`src/rtl/queue_push_arbiter_if.sv`:
```
// rtl/queue_push_arbiter_if.sv - requester-side push bus shared by producers and the arbiter
interface queue_push_arbiter_if #(
  parameter int NUM_REQ = 4,
  parameter int WIDTH   = 32
);
  logic [NUM_REQ-1:0]            req_valid;
  logic [NUM_REQ-1:0][WIDTH-1:0] req_data;
  logic [NUM_REQ-1:0]            req_ready;

  modport master (output req_valid, output req_data, input req_ready);
  modport slave  (input req_valid, input req_data, output req_ready);
endinterface

```
`src/rtl/queue_push_arbiter.sv`:
```
// rtl/queue_push_arbiter.sv - round-robin push arbiter in front of one queue, with occupancy tracking
module queue_push_arbiter #(
  parameter int NUM_REQ   = 4,
  parameter int WIDTH     = 32,
  parameter int NUM_BITS  = 3,
  parameter int AF_MARGIN = 2
) (
  input  logic                  clk0,
  input  logic                  rst0,
  queue_push_arbiter_if.slave   req,
  input  logic                  q_full,
  input  logic                  q_pop,
  input  logic                  q_empty,
  output logic                  q_push,
  output logic [WIDTH-1:0]      q_push_data,
  output logic [NUM_BITS:0]     occupancy,
  output logic                  almost_full,
  output logic                  err
);

  localparam int DEPTH = 2 ** NUM_BITS;
  localparam int PTR_W = $clog2(NUM_REQ);
  localparam int SUM_W = PTR_W + 1;
  localparam int CNT_W = NUM_BITS + 1;
  localparam logic [NUM_BITS:0] DEPTH_CNT = CNT_W'(DEPTH);
  localparam logic [NUM_BITS:0] AF_LEVEL  = CNT_W'(DEPTH - AF_MARGIN);

  logic [PTR_W-1:0] rr_ptr;
  logic [PTR_W-1:0] grant_idx;
  logic             grant_any;
  logic [SUM_W-1:0] scan;
  logic             pop_acc;

  // Scan from rr_ptr with wrap; the first valid requester wins.
  always_comb begin
    grant_any = 1'b0;
    grant_idx = '0;
    scan      = '0;
    for (int k = 0; k < NUM_REQ; k++) begin
      scan = {1'b0, rr_ptr} + SUM_W'(k);
      if (scan >= SUM_W'(NUM_REQ)) begin
        scan = scan - SUM_W'(NUM_REQ);
      end
      if (!grant_any && req.req_valid[scan[PTR_W-1:0]]) begin
        grant_any = 1'b1;
        grant_idx = scan[PTR_W-1:0];
      end
    end
    // A same-cycle pop cannot open a slot: the queue judges full before the edge.
    if (q_full || rst0) begin
      grant_any = 1'b0;
    end
  end

  assign req.req_ready = grant_any ? (NUM_REQ'(1) << grant_idx) : '0;
  assign q_push        = grant_any;
  assign q_push_data   = grant_any ? req.req_data[grant_idx] : '0;
  assign pop_acc       = q_pop && !q_empty;
  assign almost_full   = (occupancy >= AF_LEVEL);

  always_ff @(posedge clk0) begin
    if (rst0) begin
      rr_ptr    <= '0;
      occupancy <= '0;
      err       <= 1'b0;
    end else begin
      if (grant_any) begin
        rr_ptr <= (grant_idx == PTR_W'(NUM_REQ - 1)) ? '0 : grant_idx + PTR_W'(1);
      end

      if (q_push && !pop_acc) begin
        if (occupancy != DEPTH_CNT) begin
          occupancy <= occupancy + CNT_W'(1);
        end
      end else if (pop_acc && !q_push) begin
        if (occupancy != '0) begin
          occupancy <= occupancy - CNT_W'(1);
        end
      end

      // Tracked count must agree with the queue's own full flag.
      if ((pop_acc && (occupancy == '0)) ||
          ((occupancy == DEPTH_CNT) && !q_full) ||
          ((occupancy != DEPTH_CNT) && q_full)) begin
        err <= 1'b1;
      end
    end
  end

endmodule

```
`src/flat_wrapper.sv`:
```
// flat-port wrapper written by rule: the top's interface ports become plain ports
module queue_push_arbiter_flat 
#(
  parameter int NUM_REQ   = 4,
  parameter int WIDTH     = 32,
  parameter int NUM_BITS  = 3,
  parameter int AF_MARGIN = 2
)
  (clk0, rst0, q_full, q_pop, q_empty, q_push, q_push_data, occupancy, almost_full, err, req_req_valid, req_req_data, req_req_ready);
  queue_push_arbiter_if #(.NUM_REQ(NUM_REQ), .WIDTH(WIDTH)) req_i ();
  input  logic clk0;
  input  logic rst0;
  input  logic q_full;
  input  logic q_pop;
  input  logic q_empty;
  output logic q_push;
  output logic [WIDTH-1:0] q_push_data;
  output logic [NUM_BITS:0] occupancy;
  output logic almost_full;
  output logic err;
  input wire logic [$bits(req_i.req_valid)-1:0] req_req_valid;
  input wire logic [$bits(req_i.req_data)-1:0] req_req_data;
  output wire logic [$bits(req_i.req_ready)-1:0] req_req_ready;
  assign req_i.req_valid = req_req_valid;
  assign req_i.req_data = req_req_data;
  assign req_req_ready = req_i.req_ready;
  queue_push_arbiter #(.NUM_REQ(NUM_REQ), .WIDTH(WIDTH), .NUM_BITS(NUM_BITS), .AF_MARGIN(AF_MARGIN)) u_core (.clk0(clk0), .rst0(rst0), .req(req_i), .q_full(q_full), .q_pop(q_pop), .q_empty(q_empty), .q_push(q_push), .q_push_data(q_push_data), .occupancy(occupancy), .almost_full(almost_full), .err(err));
endmodule
```
`config.mk`:
```
export PLATFORM = asap7
export DESIGN_NAME = queue_push_arbiter_flat
export DESIGN_NICKNAME = d
export VERILOG_FILES = /design/src/rtl/queue_push_arbiter_if.sv /design/src/rtl/queue_push_arbiter.sv /design/src/flat_wrapper.sv
export SDC_FILE = /design/constraint.sdc
export NUM_CORES = 1
export LEC_CHECK = 0
export BUFFER_PORTS_ARGS = -buffer_cell BUFx2_ASAP7_75t_R
export CAP_MARGIN = 30
export CORE_MARGIN = 0.5
export CORE_UTILIZATION = 40
export CORNER = BC
export CTS_BUF_LIST = BUFx4_ASAP7_75t_R BUFx8_ASAP7_75t_R BUFx16f_ASAP7_75t_R
export CTS_CLUSTER_DIAMETER = 25
export CTS_CLUSTER_SIZE = 25
export DETAILED_ROUTE_END_ITERATION = 10
export PLACE_DENSITY = 0.94
export SYNTH_ARGS = -nofsm -noshare
export SYNTH_HDL_FRONTEND = slang
export SYNTH_SLANG_ARGS = --single-unit
```
`constraint.sdc`:
```
# times in ps, capacitances in fF
create_clock -name clk0 -period 350 [get_ports clk0]
set_input_delay 52.5 -clock clk0 [delete_from_list [all_inputs] [get_ports clk0]]
set_output_delay 52.5 -clock clk0 [all_outputs]
set_load 5 [all_outputs]
```
Yosys cells after proc, flatten, opt, wreduce, memory -nomap -nowiden

Index checks and enable logic that the tools add are counted.
W data, S select, Z words.

$add $sub $neg: 10
Shifts and indexed selects: 1
$lt $le $gt $ge: 10
Reductions and logical operators: 24
Equality and inequality tests: 4
Muxes and demuxes: 30

Operator list:

| cell                  | number |
|---|---|
| $bmux W32 S2          | 1 |
| $mux W32              | 2 |
| $mux W4               | 5 |
| $mux W2               | 9 |
| $lt A2 B3 Y1 const B  | 5 |
| $ge A3 B3 Y1 const B  | 3 |
| $logic_and A1 B1 Y1   | 9 |
| $mux W1               | 9 |
| $bmux W1 S2           | 4 |
| $sub A2 B1 Y2 const B | 4 |
| $logic_not A1 Y1      | 7 |
| $add A2 B2 Y3 const B | 2 |
| $add A4 B1 Y4 const B | 1 |
| $eq A4 B4 Y1 const B  | 1 |
| $ge A4 B3 Y1 const B  | 1 |
| $logic_not A4 Y1      | 1 |
| $ne A4 B4 Y1 const B  | 1 |
| $reduce_bool A2 Y1    | 2 |
| $reduce_bool A4 Y1    | 1 |
| $shl A1 B2 Y4 const A | 1 |
| $sub A4 B1 Y4 const B | 1 |
| $add A2 B1 Y3 const B | 1 |
| $ge A2 B3 Y1 const B  | 1 |
| $logic_or A1 B1 Y1    | 3 |
| other kinds (4)       | 4 |

Output and inout bits: 43
Bits of input ports: 137
Logic and storage cells: 82
Flip-flop bits (word level): 7

Depth between registers and ports, before layout

Depth after elaboration: 19
Depth in mapped cells: 10
Gate-level depth less buffers: 7

Worst setup path before layout

Ideal clock, no wire load.

Path type: in2reg
Start point: input req_req_valid[0]
End point: register u_core.occupancy[1]
Arrival: 242.8 ps
Slack: 92.1 ps
Stages: 9
Path buffers: 3
Library setup time: 15.1 ps
Data required time: 334.9 ps
Cells stage by stage: BUFx6f -> OR4x2 -> AND3x2 -> BUFx6f -> BUFx3 -> NAND2x1 -> FAx1 -> AOI21x1 -> OA21x2

Cells in the longest elaborated chain, start to end: 17
Elaborated cells on any way between the ends: 27
Those cells by class: eq/ne (1); mux (14); reduce/logical (12)

Ends and longest elaborated chain:

| item                          | line                     | text |
|---|---|---|
| from (decl)                   | flat_wrapper.sv:21       | `input wire logic [$bits(req_i.req_valid)-1:0] req_req_valid;` |
| $bmux W1 S2                   | queue_push_arbiter.sv:44 | `if (!grant_any && req.req_valid[scan[PTR_W-1:0]]) begin` |
| $mux W1 (not written as such) | queue_push_arbiter.sv:44 |  |
| $mux W1                       | queue_push_arbiter.sv:44 |  |
| $logic_not A1 Y1              | queue_push_arbiter.sv:44 |  |
| $logic_and A1 B1 Y1           | queue_push_arbiter.sv:44 |  |
| $mux W1                       | queue_push_arbiter.sv:44 |  |
| $logic_not A1 Y1              | queue_push_arbiter.sv:44 |  |
| $logic_and A1 B1 Y1           | queue_push_arbiter.sv:44 |  |
| [2 not listed]                | --                       |  |
| $logic_and A1 B1 Y1           | queue_push_arbiter.sv:44 |  |
| $mux W1 (*)                   | queue_push_arbiter.sv:44 |  |
| $mux W1 (*)                   | queue_push_arbiter.sv:50 | `if (q_full \|\| rst0) begin` |
| via q_push                    | flat_wrapper.sv:16       | `output logic q_push;` |
| $logic_not A1 Y1              | queue_push_arbiter.sv:75 | `end else if (pop_acc && !q_push) begin` |
| $logic_and A1 B1 Y1           | queue_push_arbiter.sv:75 |  |
| $reduce_bool A2 Y1 (no line)  | --                       |  |
| $reduce_and A3 Y1 (no line)   | --                       |  |
| to (signal assigned)          | queue_push_arbiter.sv:73 | `occupancy <= occupancy + CNT_W'(1);` |
| to (signal assigned)          | queue_push_arbiter.sv:77 | `occupancy <= occupancy - CNT_W'(1);` |
| to (decl)                     | queue_push_arbiter.sv:16 | `output logic [NUM_BITS:0] occupancy,` |

The timed path passes the listed nets; every way through them passes the cells marked *. The select of a mux whose other input is x is not followed.
A chain may end at the register's enable or synchronous reset.

Worst setup path after layout

Start point: input req_req_valid[2]
End point: output q_push_data[17]

Cells in the longest elaborated chain, start to end: 15
Elaborated cells on any way between the ends: 26
Those cells by class: mux (20); reduce/logical (6)

Ends and longest elaborated chain:

| item                           | line                     | text |
|---|---|---|
| $bmux W1 S2                    | queue_push_arbiter.sv:44 |  |
| $mux W1 (not written as such)  | queue_push_arbiter.sv:44 |  |
| $mux W1                        | queue_push_arbiter.sv:44 |  |
| $logic_not A1 Y1               | queue_push_arbiter.sv:44 |  |
| $logic_and A1 B1 Y1            | queue_push_arbiter.sv:44 |  |
| $mux W1                        | queue_push_arbiter.sv:44 |  |
| $logic_not A1 Y1               | queue_push_arbiter.sv:44 |  |
| $logic_and A1 B1 Y1            | queue_push_arbiter.sv:44 |  |
| $mux W1                        | queue_push_arbiter.sv:44 |  |
| $logic_not A1 Y1               | queue_push_arbiter.sv:44 |  |
| $logic_and A1 B1 Y1            | queue_push_arbiter.sv:44 |  |
| $mux W2                        | queue_push_arbiter.sv:44 |  |
| $bmux W32 S2                   | queue_push_arbiter.sv:57 | `assign q_push_data = grant_any ? req.req_data[grant_idx] : '0;` |
| $mux W32 (not written as such) | queue_push_arbiter.sv:57 |  |
| $mux W32 (*)                   | queue_push_arbiter.sv:57 |  |
| to (decl)                      | flat_wrapper.sv:17       | `output logic [WIDTH-1:0] q_push_data;` |

Every way passes the cells marked *; elsewhere a longest branch is shown, timed or not. The select of a mux whose other input is x is not followed.

==> results.md <==
- In this run the static leakage power is slightly above 20 nW.
- The boundary pin count is 180.
- The number of maximum-capacitance violations is 0.
- The CTS clock-pin slew for the worst setup and hold paths is ~9.5 ps.
- The congestion estimate from routability-driven global placement came to 0.5932.
- The area of the core is 50.42 µm².
- The cell area that synthesis handed to floorplanning was 20.98 µm².
- In the final layout, the share of cells above drive strength 1 is 0.7160.
- The dominant combinational cell family by area after synthesis is compound AO/OA/AOI/OAI gates.
- On the worst path, the slowest cell contributes a delay of 52 ps.
- The insertion delay of the later-clocked pin in the worst-skew pair is 35 ps.
- Of the available clock period, the critical path in the final layout requires 0.9513.
- The number of rows created at floorplan is 26.
- The layout net count is 470.
- The die covers 67.93 µm².
- The clock net in this run drives a total of 7 sinks.
- The run finished with clean final reports.
- The average footprint of a synthesized cell is 0.1264 µm².
- The worst register-to-register path ends at u_core.rr_ptr[1].
- The count of final hold-check violations was 0.
- The critical path goes through BUFx2 -> OR4x2 -> AND3x2 -> AND2x2 -> AO222x2 -> BUFx2.
- The via density per instance is 7.191.
- Setup repair after global routing left no endpoint under its margin.
- The number of synthesis warnings is 1.
- The initial core utilization is 0.4161.
- The worst-case IR drop observed on VDD is approximately 1.2 mV.
- The most critical setup path has its startpoint at req_req_valid[2].
- The first TritonRoute pass finished after 4 iterations.
- In the post-synthesis netlist, the biggest area contributors are AO222x2_ASAP7_75t_R, AO22x1_ASAP7_75t_R, DFFHQNx1_ASAP7_75t_R.
- The max-slew violation count was 0.
- The arrival time of data at the critical path endpoint is 280 ps.
- The most area-hungry cell type in the Yosys netlist is AO222x2_ASAP7_75t_R.
- The worst reg-to-reg path cell count is 4.
- The iteration-0 DRC count of the detailed router is 62.
- The first global-routing pass estimated between 1000 and 1500 µm of wire.
- STA classifies the critical path endpoint as an output port.
- The end of the critical path is q_push_data[17].
- Of the total synthesized cell area, the portion taken by full adders, half adders and majority gates is 0.009729.
- Global routing finished with a remaining overflow of 0.
- Entering global routing, the biggest net connects 35 pins.
- The area added between synthesis and finish is 63.24%.
- The detailed placer's ending HPWL is 629.8 µm.
- Counting every net in the synthesized netlist gives roughly 300.
- In this run the remaining antenna-violating nets after routing total 0.
- The area of all placed cells without fillers is ~34 µm².
- The startpoint type of the worst setup path is a primary input.
- The launch point of the worst reg-to-reg path is u_core.rr_ptr[1].
- The setup check on the worst reg-to-reg path leaves a slack of 178 ps.
- In this run the post-CTS setup repair buffer count came out at 0.
- The root buffer cell chosen for the clock tree is BUFx4_ASAP7_75t_R.
- The total global-route track usage is 0.1317.
- The critical path required time is 298 ps.
- Of the post-synthesis cell area, the dominant cell type holds 0.2585.
- In the synthesized netlist, the number of instances is 166.
- The number of storage elements in the synthesis netlist is 7.
- The total number of vias is 2,754.
- In this run, CTS created clock tree buffers numbering 3.
- The buffer levels on the longest clock path is 2.
- The number of resized instances in the post-cts repair step is 0.
- The dominant cell by count in the synthesized netlist is AO22x1_ASAP7_75t_R.
- The cell occurring most often along the worst timing path is BUFx2_ASAP7_75t_R.
- For this run, design rule violations remaining after detail routing come to 0.
- The largest fanout of any net on the critical path is 33.
- The final critical path time including I/O delays and setup is roughly 330 ps.
- The instance area after placement is 33.84 µm².
- During placement, the flow inserted port buffers numbering 179.
- The H-tree depth is 1.
- The die is approximately 8.2 µm tall.
- In the synthesized netlist, the cells that appear most often are AO22x1_ASAP7_75t_R, AO222x2_ASAP7_75t_R, INVx1_ASAP7_75t_R, AO21x1_ASAP7_75t_R, BUFx2_ASAP7_75t_R.
- Of the total synthesized cell area, the portion taken by XOR and XNOR cells is 0.007644.
- The power density of the placed cells is 6305 mW/mm².
- For this run, the register share of the synthesized area comes to 0.09729.
- The netlist uses 30 different library cells.
- For the pin with the worst max-slew slack, the measured transition is 92.38 ps.
- The clock tree from TritonCTS is built.
- The average routed wire per standard cell is between 2 and 2.5 µm.
- By startpoint and endpoint, the worst setup path is classified as primary input to output port.
- The path type of the worst min-delay path is primary input to register.
- Among all stages on the critical path, the largest delay is contributed by AND2x2_ASAP7_75t_R.
- Setup violations remaining at the end of the flow were counted as 0.
- The horizontal extent of the die is 8.242 µm.
- The post-synthesis simple-gate area fraction is 0.1293.
- The antenna cell count is 0.
- For the final routed database, the setup TNS stands at 0 ps.
- The primary flip-flop cell chosen by synthesis mapping is DFFHQNx1_ASAP7_75t_R.
- The final wirelength is about 770 µm.
- Headroom to the max-slew limit came out at 0.7113.
- For this run, the top clock speed supported by timing is 3003 MHz.
- The post-synthesis compound-gate area fraction is 0.6407.
- The async set-reset flop share out of synthesis is 0.
- The hold buffer count at cts is 0.
- The number of global-route vias before repair is 2,518.
- The largest clock skew in the final design is 0.9011 ps.
## area by class of cell
cell class / count / area (µm²)
clock buffers: 4 / 0.4082
fillers: 261 / 16.17
inverters: 14 / 0.6269
multi-input cells: 126 / 16.52
flip-flops and latches: 7 / 2.041
well taps: 52 / 1.516
repair buffers: 180 / 13.14
## worst min-delay path by stage
| stage | from | endpoint | slack (ps) | depth (start not counted) |
|---|---|---|---|---|
| final | rst0 | u_core.rr_ptr[1] | 25 | 2 |
| after global routing | rst0 | u_core.rr_ptr[1] | 25 | 2 |
| after CTS | rst0 | u_core.rr_ptr[1] | 25 | 2 |
| after detailed placement | u_core.err | u_core.err | 48 | 2 |
| after global placement | u_core.err | u_core.err | 46 | 2 |
| after floorplan | rst0 | u_core.rr_ptr[1] | 47 | 1 |
## placed cells by master, fill, tap and decap left out, drive strengths merged
cell type	instances
AO22	33
FA	1
AND2	4
OR2	1
AND3	4
AND4	1
AO21	9
INV	14
NAND2	7
AOI211	2
DFFHQN	7
AO221	3
AOI21	5
OR3	4
OAI21	1
OA211	4
OR4	1
XNOR2	1
NOR2	3
OA21	7
BUF	184
AO222	31
NAND3	2
AO32	2
## kinds of logic after synthesis
| kind of cell | Yosys count |
|---|---|
| AOI/OAI and AO/OA | 97 |
| buffers and inverters | 33 |
| and+or+nand+nor | 27 |
| DFF | 7 |
| xor gates and xnor gates | 1 |
| adders and majority gates | 1 |
## state kept, by name (all words and copies together) (netlist names)
| register | count |
|---|---|
| u_core.err | 1 |
| u_core.occupancy | 4 |
| u_core.rr_ptr | 2 |
## report_power, final
group          switching, mW  internal [mW]  total [mW]
Combinational         0.0674         0.0708       0.138
Clock                 0.0123         0.0270      0.0394
Sequential           0.00416         0.0342      0.0384
## routing by layer
metal  global-route usage  wire length, µm
M2                 0.2598              207
M7                      0                0
M5                0.07613               87
M4                0.05973              142
M3                 0.2499              330
M6                      0                0
## critical path, delay by kind of cell
family,cells,cell delay [ps]
and+or+nand+nor,3,128
AOI/OAI and AO/OA,1,45
buffers and inverters,2,41
## stage by stage
stage | setup slack, ps | util | power [mW] | hold slack (ps) | std cells
2_1_floorplan | 92.14 | - | 0.1282 | 47.23 | 166
5_1_grt | 10.74 | 0.6793 | 0.2226 | 25.15 | 383
4_1_cts | 23.17 | 0.6793 | 0.2161 | 25.12 | 383
6_report | 17.03 | 0.6793 | 0.2159 | 25.35 | 383
3_5_place_dp | 23.32 | 0.6712 | 0.1767 | 47.99 | 379
3_3_place_gp | 23.23 | 0.6712 | 0.1756 | 46.36 | 379
No activity file was read; power rests on OpenSTA's default activity.
